==> config.mk <==
export PLATFORM = ihp-sg13g2
export DESIGN_NAME = mac_operand_sequencer
export DESIGN_NICKNAME = d
export VERILOG_FILES = /design/src/rtl/mac_operand_sequencer.sv
export SDC_FILE = /design/constraint.sdc
export NUM_CORES = 1
export LEC_CHECK = 0
export ABC_AREA = 1
export BUFFER_PORTS_ARGS = -buffer_cell sg13g2_buf_4
export CAP_MARGIN = 20
export CORE_UTILIZATION = 45
export DETAILED_ROUTE_END_ITERATION = 8
export GPL_TIMING_DRIVEN = 0
export PLACE_DENSITY = 0.74
export SYNTH_ARGS = -nofsm -noshare
export SYNTH_HDL_FRONTEND = slang
export SYNTH_SLANG_ARGS = --single-unit
==> constraint.sdc <==
create_clock -name clock -period 2.4 [get_ports clock]
set_input_delay 0.48 -clock clock [delete_from_list [all_inputs] [get_ports clock]]
set_output_delay 0.48 -clock clock [all_outputs]
set_load 0.005 [all_outputs]
==> src/rtl/mac_operand_sequencer.sv <==
// Feeds ACC_CYCLES operand pairs from two synchronous-read memories into a MAC,
// then captures the settled accumulator and offers it downstream via valid/ready.
module mac_operand_sequencer #(
  parameter int BITWIDTH_A   = 8,
  parameter int BITWIDTH_B   = 8,
  parameter int ACC_CYCLES   = 400,
  parameter int ADDR_WIDTH   = 9,
  parameter int RES_WIDTH    = 25,
  parameter int PIPE_LATENCY = 1
) (
  input  logic                  clock,
  input  logic                  reset,
  input  logic                  start,
  input  logic [ADDR_WIDTH-1:0] baseA,
  input  logic [ADDR_WIDTH-1:0] baseB,
  output logic [ADDR_WIDTH-1:0] addrA,
  output logic [ADDR_WIDTH-1:0] addrB,
  input  logic [BITWIDTH_A-1:0] memA_data,
  input  logic [BITWIDTH_B-1:0] memB_data,
  output logic [BITWIDTH_A-1:0] operandA,
  output logic [BITWIDTH_B-1:0] operandB,
  output logic                  enable,
  output logic                  acc_clear,
  input  logic [RES_WIDTH-1:0]  AccResult,
  output logic [RES_WIDTH-1:0]  result,
  output logic                  result_valid,
  input  logic                  result_ready,
  output logic                  busy
);

  localparam int CNT_W = (ACC_CYCLES > 1) ? $clog2(ACC_CYCLES) : 1;
  localparam int LAT_W = (PIPE_LATENCY > 1) ? $clog2(PIPE_LATENCY) : 1;
  localparam logic [CNT_W-1:0] LAST_ISSUE = CNT_W'(ACC_CYCLES - 1);
  localparam logic [LAT_W-1:0] LAST_WAIT  = LAT_W'(PIPE_LATENCY - 1);

  typedef enum logic [2:0] {IDLE, PRIME, ISSUE, DRAIN, HOLD} state_t;

  state_t          state, state_next;
  logic [CNT_W-1:0] issue_cnt;
  logic [LAT_W-1:0] wait_cnt;
  logic            stage1_valid;
  logic            issue_last, pipe_empty, drain_done;
  logic            accept_start, issue_active, issue_step, wait_step, capture_result;

  // issue_cnt is the index of the address currently on addrA/addrB
  assign issue_last = (issue_cnt == LAST_ISSUE);
  assign pipe_empty = !stage1_valid && !enable;
  assign drain_done = pipe_empty && (wait_cnt == LAST_WAIT);

  always_ff @(posedge clock or posedge reset) begin
    if (reset) state <= IDLE;
    else       state <= state_next;
  end

  always_comb begin
    state_next = state;
    case (state)
      IDLE:  if (start) state_next = PRIME;
      PRIME: state_next = issue_last ? DRAIN : ISSUE;
      ISSUE: if (issue_last) state_next = DRAIN;
      DRAIN: if (drain_done) state_next = HOLD;
      HOLD:  if (result_ready) state_next = IDLE;
      default: state_next = IDLE;
    endcase
  end

  always_comb begin
    accept_start   = 1'b0;
    issue_active   = 1'b0;
    issue_step     = 1'b0;
    wait_step      = 1'b0;
    capture_result = 1'b0;
    result_valid   = 1'b0;
    busy           = 1'b1;
    case (state)
      IDLE: begin
        busy         = 1'b0;
        accept_start = start;
      end
      PRIME, ISSUE: begin
        issue_active = 1'b1;
        issue_step   = !issue_last;
      end
      DRAIN: begin
        wait_step      = pipe_empty && !drain_done;
        capture_result = drain_done;
      end
      HOLD: result_valid = 1'b1;
      default: busy = 1'b1;
    endcase
  end

  // stage1_valid marks read data on memX_data; enable is the second stage
  always_ff @(posedge clock or posedge reset) begin
    if (reset) begin
      addrA        <= '0;
      addrB        <= '0;
      operandA     <= '0;
      operandB     <= '0;
      enable       <= 1'b0;
      acc_clear    <= 1'b0;
      result       <= '0;
      stage1_valid <= 1'b0;
      issue_cnt    <= '0;
      wait_cnt     <= '0;
    end else begin
      acc_clear    <= accept_start;
      stage1_valid <= issue_active;
      enable       <= stage1_valid;
      if (stage1_valid) begin
        operandA <= memA_data;
        operandB <= memB_data;
      end
      if (accept_start) begin
        addrA     <= baseA;
        addrB     <= baseB;
        issue_cnt <= '0;
        wait_cnt  <= '0;
      end else if (issue_step) begin
        addrA     <= addrA + ADDR_WIDTH'(1);
        addrB     <= addrB + ADDR_WIDTH'(1);
        issue_cnt <= issue_cnt + CNT_W'(1);
      end
      if (wait_step)      wait_cnt <= wait_cnt + LAT_W'(1);
      if (capture_result) result   <= AccResult;
    end
  end

endmodule
==> impl_results.md, run 1 <==
* Clock Power Share at 0.155
* Crit Path Class: reg -> reg
* Critical path data required time at 2600 ps
* Internal Power at 0.00406 W
* Top cells by count, synth: dfrbpq_1, nand2_1, mux2_1, nand3_1
* Fraction of layout cells with a size suffix above 1 at 0.328
* Post-synth cell types at 24
* Drt drc at 0
* PwrDens at 643 nW/um^2
* # setup viols final at 0
* Die Y at 150 microns
* Hold bufs inserted after CTS at 0
* Vias in the first global route at 2,867
* Unrepaired setup endpoints after global routing: false
* Layout area overhead at 40.2%
* DR pass1 iterations at 4
* Syn Nets at 371
* Clk sinks at 74
* Hold Path Sink: enable
* Vias per cell at 5.67
* Clk_skew at 3.71 ps
* Share of power burned in combinational logic at 0.339
* Resized Gates After CTS at 0
* Row count at 30
* Crit path DAT at 2080 ps
* Outcome: finished with violations
* # Max-Cap Violations at 0
* Num CTS Buffers at 17
* Remaining antenna violation count after routing at 0
* Placed Cells at 456
* DRT iter0 DRCs at 148
* Clock root buffer master: buf_4
* Nets at 538
* Finished layout cell area at 8390 sq um
* Sw Pwr at 0.00134 W
* Seq pwr share at 0.506
* WL final at 13,300 microns
* Worst skew pair latency at 330 ps
* Wire per inst at 27.8 microns
* Dpl hpwl at 10,700 microns
* DIE WIDTH at 150 microns
* Mapped Avg Cell Area at 19.4 sq um
* Ys Warns at 1
* All-Layer GR Usage at 0.0816
* Cell Count, Final, Fillers Out at 479
* Setup bufs post-CTS at 0
* Worst Setup End Kind: register
* Register-to-register setup slack at 520 ps
* Max Clock Freq at 0.531 GHz
* Core ar. at 13,000 sq um
* Most frequent cell after synthesis: dfrbpq_1
* Worst VDD drop at 6930 uV
* CTS tree: built
* Yosys top cell by area: dfrbpq_1
* Reg2Reg Depth at 12
* Initial antenna violation count at 0
* Max clock buf depth at 2
* CTS clk-pin slew, worst paths at 30 ps
* CP max FO at 8
* Relative slew slack at 0.893
* Cells after Synth at 308
* Seq/Total Area, Yosys at 0.605
* Die area at 22,600 sq um
* Synth Cell Area at 5990 sq um
* Failing checks: max-fanout violations
* Minimum clock period at 1880 ps
* H-tree Lvls at 4
* Largest net degree at the start of global routing at 17
* Max-fanout violation count at 1
* Port Buffers at 125
* GRT overflow at 0
* Ys flop type: dfrbpq_1
* Hold path depth at 0
* Global-route wire length before repair at 20,100 microns
* Area post-placement at 7970 sq um
* Worst r2r src: issue_cnt[7]
* Hold WC Path Type: reg -> reg
* Ant. Diodes at 0
* Synth Register Bits at 74
* Final hold vios at 0
* Hold Path Origin: stage1_valid
* Top cells by area, synth: dfrbpq_1, mux2_1, nand2_1
* Slew of the pin with the lowest slew margin at 269 ps
* Leak at 366 nW
* Worst Hold Slack at 206 ps
* Switching Share at 0.248
* Io pins at 126
* Initial Util at 0.460
* Reg-to-Reg End: issue_cnt[6]
* Total power at 0.00540 W
* Period utilization at 0.784
* Final Slew Violations at 0
* Crit path launch type: register
* RD Place Congestion at 0.540
* Post-synth top area share at 0.605
* Tap cells at 0
* Routed vias at 2,716
[final cells by class]
class,instances,area [sq um]
flip-flops and latches,74,3630
clock buffers,17,392
inverters,20,120
repair buffers,148,1980
plain buffers,10,99.8
multi-input cells,204,2140
fillers,599,4620
clock inverters,6,32.7
[logic make-up (layout without fill, tap and decap cells)]
group | count (synthesis) | in the layout | synth area share
flops | 74 | 74 | 0.605
buf+inv | 30 | 201 | 0.0367
compound gates | 26 | 26 | 0.0415
mux | 41 | 41 | 0.124
xor+xnor | 1 | 1 | 0.00242
simple gates | 136 | 136 | 0.190
[stage by stage]
stage / setup TNS, ps / utilization / setup slack [ps]
2_1_floorplan: 0 / - / 424
3_3_place_gp: -7350 / 0.600 / -112
3_5_place_dp: 0 / 0.613 / 532
4_1_cts: 0 / 0.645 / 519
5_1_grt: 0 / 0.645 / 368
6_report: 0 / 0.645 / 518
[sequential cells by signal, summed over array words and instances, names as in the netlist]
signal,flops
enable,1
acc_clear,1
state,3
stage1_valid,1
issue_cnt,9
addrA,9
addrB,9
operandB,8
result,25
operandA,8
[cells in the final DEF, fill, tap and decap left out]
master,instances
buf_2,6
nand4_1,2
or2_1,1
o21ai_1,9
mux2_1,41
nor2_2,1
nand3_1,31
nand2_1,47
nor2b_2,1
nor2b_1,9
buf_1,26
nor2_1,18
dfrbpq_1,74
xnor2_1,1
inv_4,2
inv_1,24
nor3_1,9
a22oi_1,7
and2_1,1
a21oi_1,10
buf_8,17
nand2_2,4
nand3b_1,1
buf_4,126
nand2b_1,11
[power groups by stage]
stage | clock network [W] | logic, W | registers, W
floorplan | 0 | 0.000889 | 0.00270
global placement | 0 | 0.00176 | 0.00273
detailed placement | 0 | 0.00184 | 0.00275
CTS | 0.000855 | 0.00186 | 0.00273
global route | 0.000912 | 0.00201 | 0.00278
finish | 0.000836 | 0.00183 | 0.00273
[worst max-delay path by stage]
stage                       from            to  slack, ps  cells past startpoint
floorplan                  reset     acc_clear        420                      1
global placement           reset   operandA[2]       -110                      2
detailed placement  issue_cnt[0]  issue_cnt[6]        530                     12
CTS                 issue_cnt[0]  issue_cnt[6]        520                     12
global route        issue_cnt[7]  issue_cnt[8]        370                     12
finish              issue_cnt[7]  issue_cnt[6]        520                     12
[metal layers]
layer   global-route usage  routed length, microns  vias to the layer above
Metal4                   0                     239                        0
Metal3               0.138                    6460                       49
Metal1                   -                       -                     1440
Metal2               0.195                    6630                     1227
Metal5                   0                       0                        -
[critical path, stage by stage (launching register included)]
cell and delay (ps):
dfrbpq_1 220, inv_1 70, nor3_1 110, nand3_1 140, nand2_2 70, buf_1 220, nand2_2 200, inv_4 50
buf_1 220, buf_8 140, buf_1 180, nand2_1 80, o21ai_1 50
Power figures use the tool's default switching activity.
==> run 2: changes to the inputs <==
clock period = 1.74 ns   (was 2.4 ns; I/O delays follow)
==> run 2 against run 1 <==
  * The flow still finishes with violations (max-fanout violations)
  * Largest power group unchanged
  * Clock power rose by 38%
  * First-iteration DRC count is 15% lower
  * Largest cell class unchanged
  * Cell count rose by 0.84%
  * Critical endpoint is now addrB[5]
  * Die area did not move
  * Highest routed layer is now Metal5
  * Utilization is 0.29 points higher
  * Total power up 39%
==> impl_results.md, run 2 (synthesis gave the netlist of run 1 again) <==
* Final Slew Violations at 0 (unchanged)
* CTS tree: built
* All-Layer GR Usage at 0.0798 (-0.00175)
* Failing checks: max-fanout violations
* Area post-placement at 7980 sq um (+0.11%)
* Routed vias at 2,705 (-0.41%)
* Hold Path Origin: baseB[0]
* Tap cells at 0 (unchanged)
* Clk sinks at 74 (unchanged)
* Fraction of layout cells with a size suffix above 1 at 0.335 (+0.00764)
* Drt drc at 0 (unchanged)
* Core ar. at 13,000 sq um (unchanged)
* DRT iter0 DRCs at 126 (-15%)
* Slew of the pin with the lowest slew margin at 272 ps (+2.19 ps)
* Commonest non-fill, non-tap cell in the layout: buf_4
* Largest net degree at the start of global routing at 17 (unchanged)
* Internal Power at 0.00563 W (+39%)
* H-tree Lvls at 4 (unchanged)
* Max clock buf depth at 2 (unchanged)
* Outcome: finished with violations
* Nets at 542 (+0.74%)
* Unrepaired setup endpoints after global routing: false
* Fillers at 616 (+2.8%)
* Layout area overhead at 40.8%
* Period utilization at 0.882 (+0.0979)
* Minimum clock period at 1540 ps (-347 ps)
* Clock Power Share at 0.154 (about the same)
* Hold WC Path Type: in -> reg
* Most flop-heavy register: result
* CP max FO at 8 (unchanged)
* Seq pwr share at 0.503 (-0.003)
* Crit path from: state[2]
* Max reg flops at 25 (unchanged)
* CTS clk-pin slew, worst paths at 30 ps (about the same)
* Io pins at 126 (unchanged)
* DIE WIDTH at 150 microns (unchanged)
* Wire per inst at 26.9 microns (-3.3%)
* Dpl hpwl at 10,600 microns (-0.73%)
* Max Clock Freq at 0.651 GHz (+23%)
* Initial Util at 0.460 (unchanged)
* Port Buffers at 125 (unchanged)
* Worst skew pair latency at 330 ps (about the same)
* Sw Pwr at 0.00185 W (+39%)
* Worst Hold Slack at 179 ps (-26.3 ps)
* Row count at 30 (unchanged)
* Crit Path Class: reg -> reg
* Vias per cell at 5.60 (-1.2%)
* Worst Setup End Kind: register
* Commonest non-fill, non-tap cells in the layout: buf_4, dfrbpq_1, nand2_1, mux2_1, nand3_1
* GRT overflow at 0 (unchanged)
* Share of power burned in combinational logic at 0.343 (+0.004)
* # setup viols final at 0 (unchanged)
* Num CTS Buffers at 17 (unchanged)
* # Max-Cap Violations at 0 (unchanged)
* Global-route wire length before repair at 19,800 microns (-1.4%)
* Reg2Reg Depth at 11 (-1)
* Finished Core Util at 0.648 (+0.00293)
* Remaining antenna violation count after routing at 0 (unchanged)
* Ant. Diodes at 0 (unchanged)
* WL final at 13,000 microns (-2.4%)
* Crit path launch type: register
* Relative slew slack at 0.892 (about the same)
* Switching Share at 0.247 (-0.000300)
* Clock root buffer master: buf_4
* Leak at 360 nW (-1.8%)
* Vias in the first global route at 2,847 (-0.70%)
* Clk_skew at 3.39 ps (-0.316 ps)
* PwrDens at 888 nW/um^2 (+38%)
* Critical path data required time at 1950 ps (-650 ps)
* Finished layout cell area at 8430 sq um (+0.45%)
* Hold path depth at 3 (+3)
* Die area at 22,600 sq um (unchanged)
* Die Y at 150 microns (unchanged)
* Worst r2r src: state[2]
* Crit path DAT at 1750 ps (-330 ps)
* DR pass1 iterations at 4 (unchanged)
* Initial antenna violation count at 0 (unchanged)
* Max-fanout violation count at 1 (unchanged)
* Final hold vios at 0 (unchanged)
* RD Place Congestion at 0.537 (-0.39%)
* Worst VDD drop at 9180 uV (+32%)
-- run 2: cell count changes in the layout (fill, tap and decap cells not counted) --
| cell | before | now |
|---|---|---|
| inv_2 | 0 | 1 |
| inv_1 | 24 | 23 |
| buf_2 | 6 | 10 |
-- run 2: critical path, stage by stage (launching register included) --
cell      delay, ps
dfrbpq_1        200
nor2_1          120
nand2_1         120
nand2_2          70
nand2_2          80
buf_2           160
inv_4            50
buf_1           180
buf_2           140
buf_2           140
nand3_1         110
nand3_1          60
-- run 2: what timing repair did --
item,in CTS,in global routing
endpoints found under the setup margin,7,9
hold endpoints to repair,0,0
setup buffers,0,3
hold buffers,0,0
pin swaps,1,1
gates resized for setup,2,2
-- run 2: metrics by stage --
step                total power [W]  setup TNS [ps]  cells  setup WS (ps)
floorplan                   0.00495               0    308            541
global placement            0.00619               0    433            225
detailed placement          0.00633            -847    457           -134
CTS                         0.00751               0    480           63.8
global route                0.00789               0    483           47.8
finish                      0.00748               0    483            205
-- run 2: power by group through the flow --
stage / Combinational (W) / Sequential, W / Clock (W)
final: 0.00257 / 0.00377 / 0.00115
after global routing: 0.00281 / 0.00384 / 0.00124
after CTS: 0.00257 / 0.00377 / 0.00117
after detailed placement: 0.00255 / 0.00378 / 0
after global placement: 0.00243 / 0.00376 / 0
after floorplan: 0.00123 / 0.00372 / 0
-- run 2: path summary, 6_finish.rpt --
path | to | slack, ps
worst min-delay path | addrB[0] | 180
min in group asynchronous | addrA[7] | 340
worst max-delay path | addrB[5] | 200
worst max register to register | addrB[5] | 200
worst min register to register | enable | 210
max in group asynchronous | issue_cnt[5] | 720
-- run 2: cell type report --
type | count | area [sq um] | share of cell area
flip-flops and latches | 74 | 3630 | 0.430
multi-input cells | 204 | 2140 | 0.254
clock buffers | 17 | 392 | 0.0465
clock inverters | 6 | 32.7 | 0.00387
inverters | 20 | 122 | 0.0144
plain buffers | 10 | 99.8 | 0.0118
repair buffers | 152 | 2020 | 0.239
-- run 2: routing by layer --
layer,wire length [microns],track usage
Metal5,12,0
Metal4,107,0
Metal2,6640,0.191
Metal3,6240,0.135
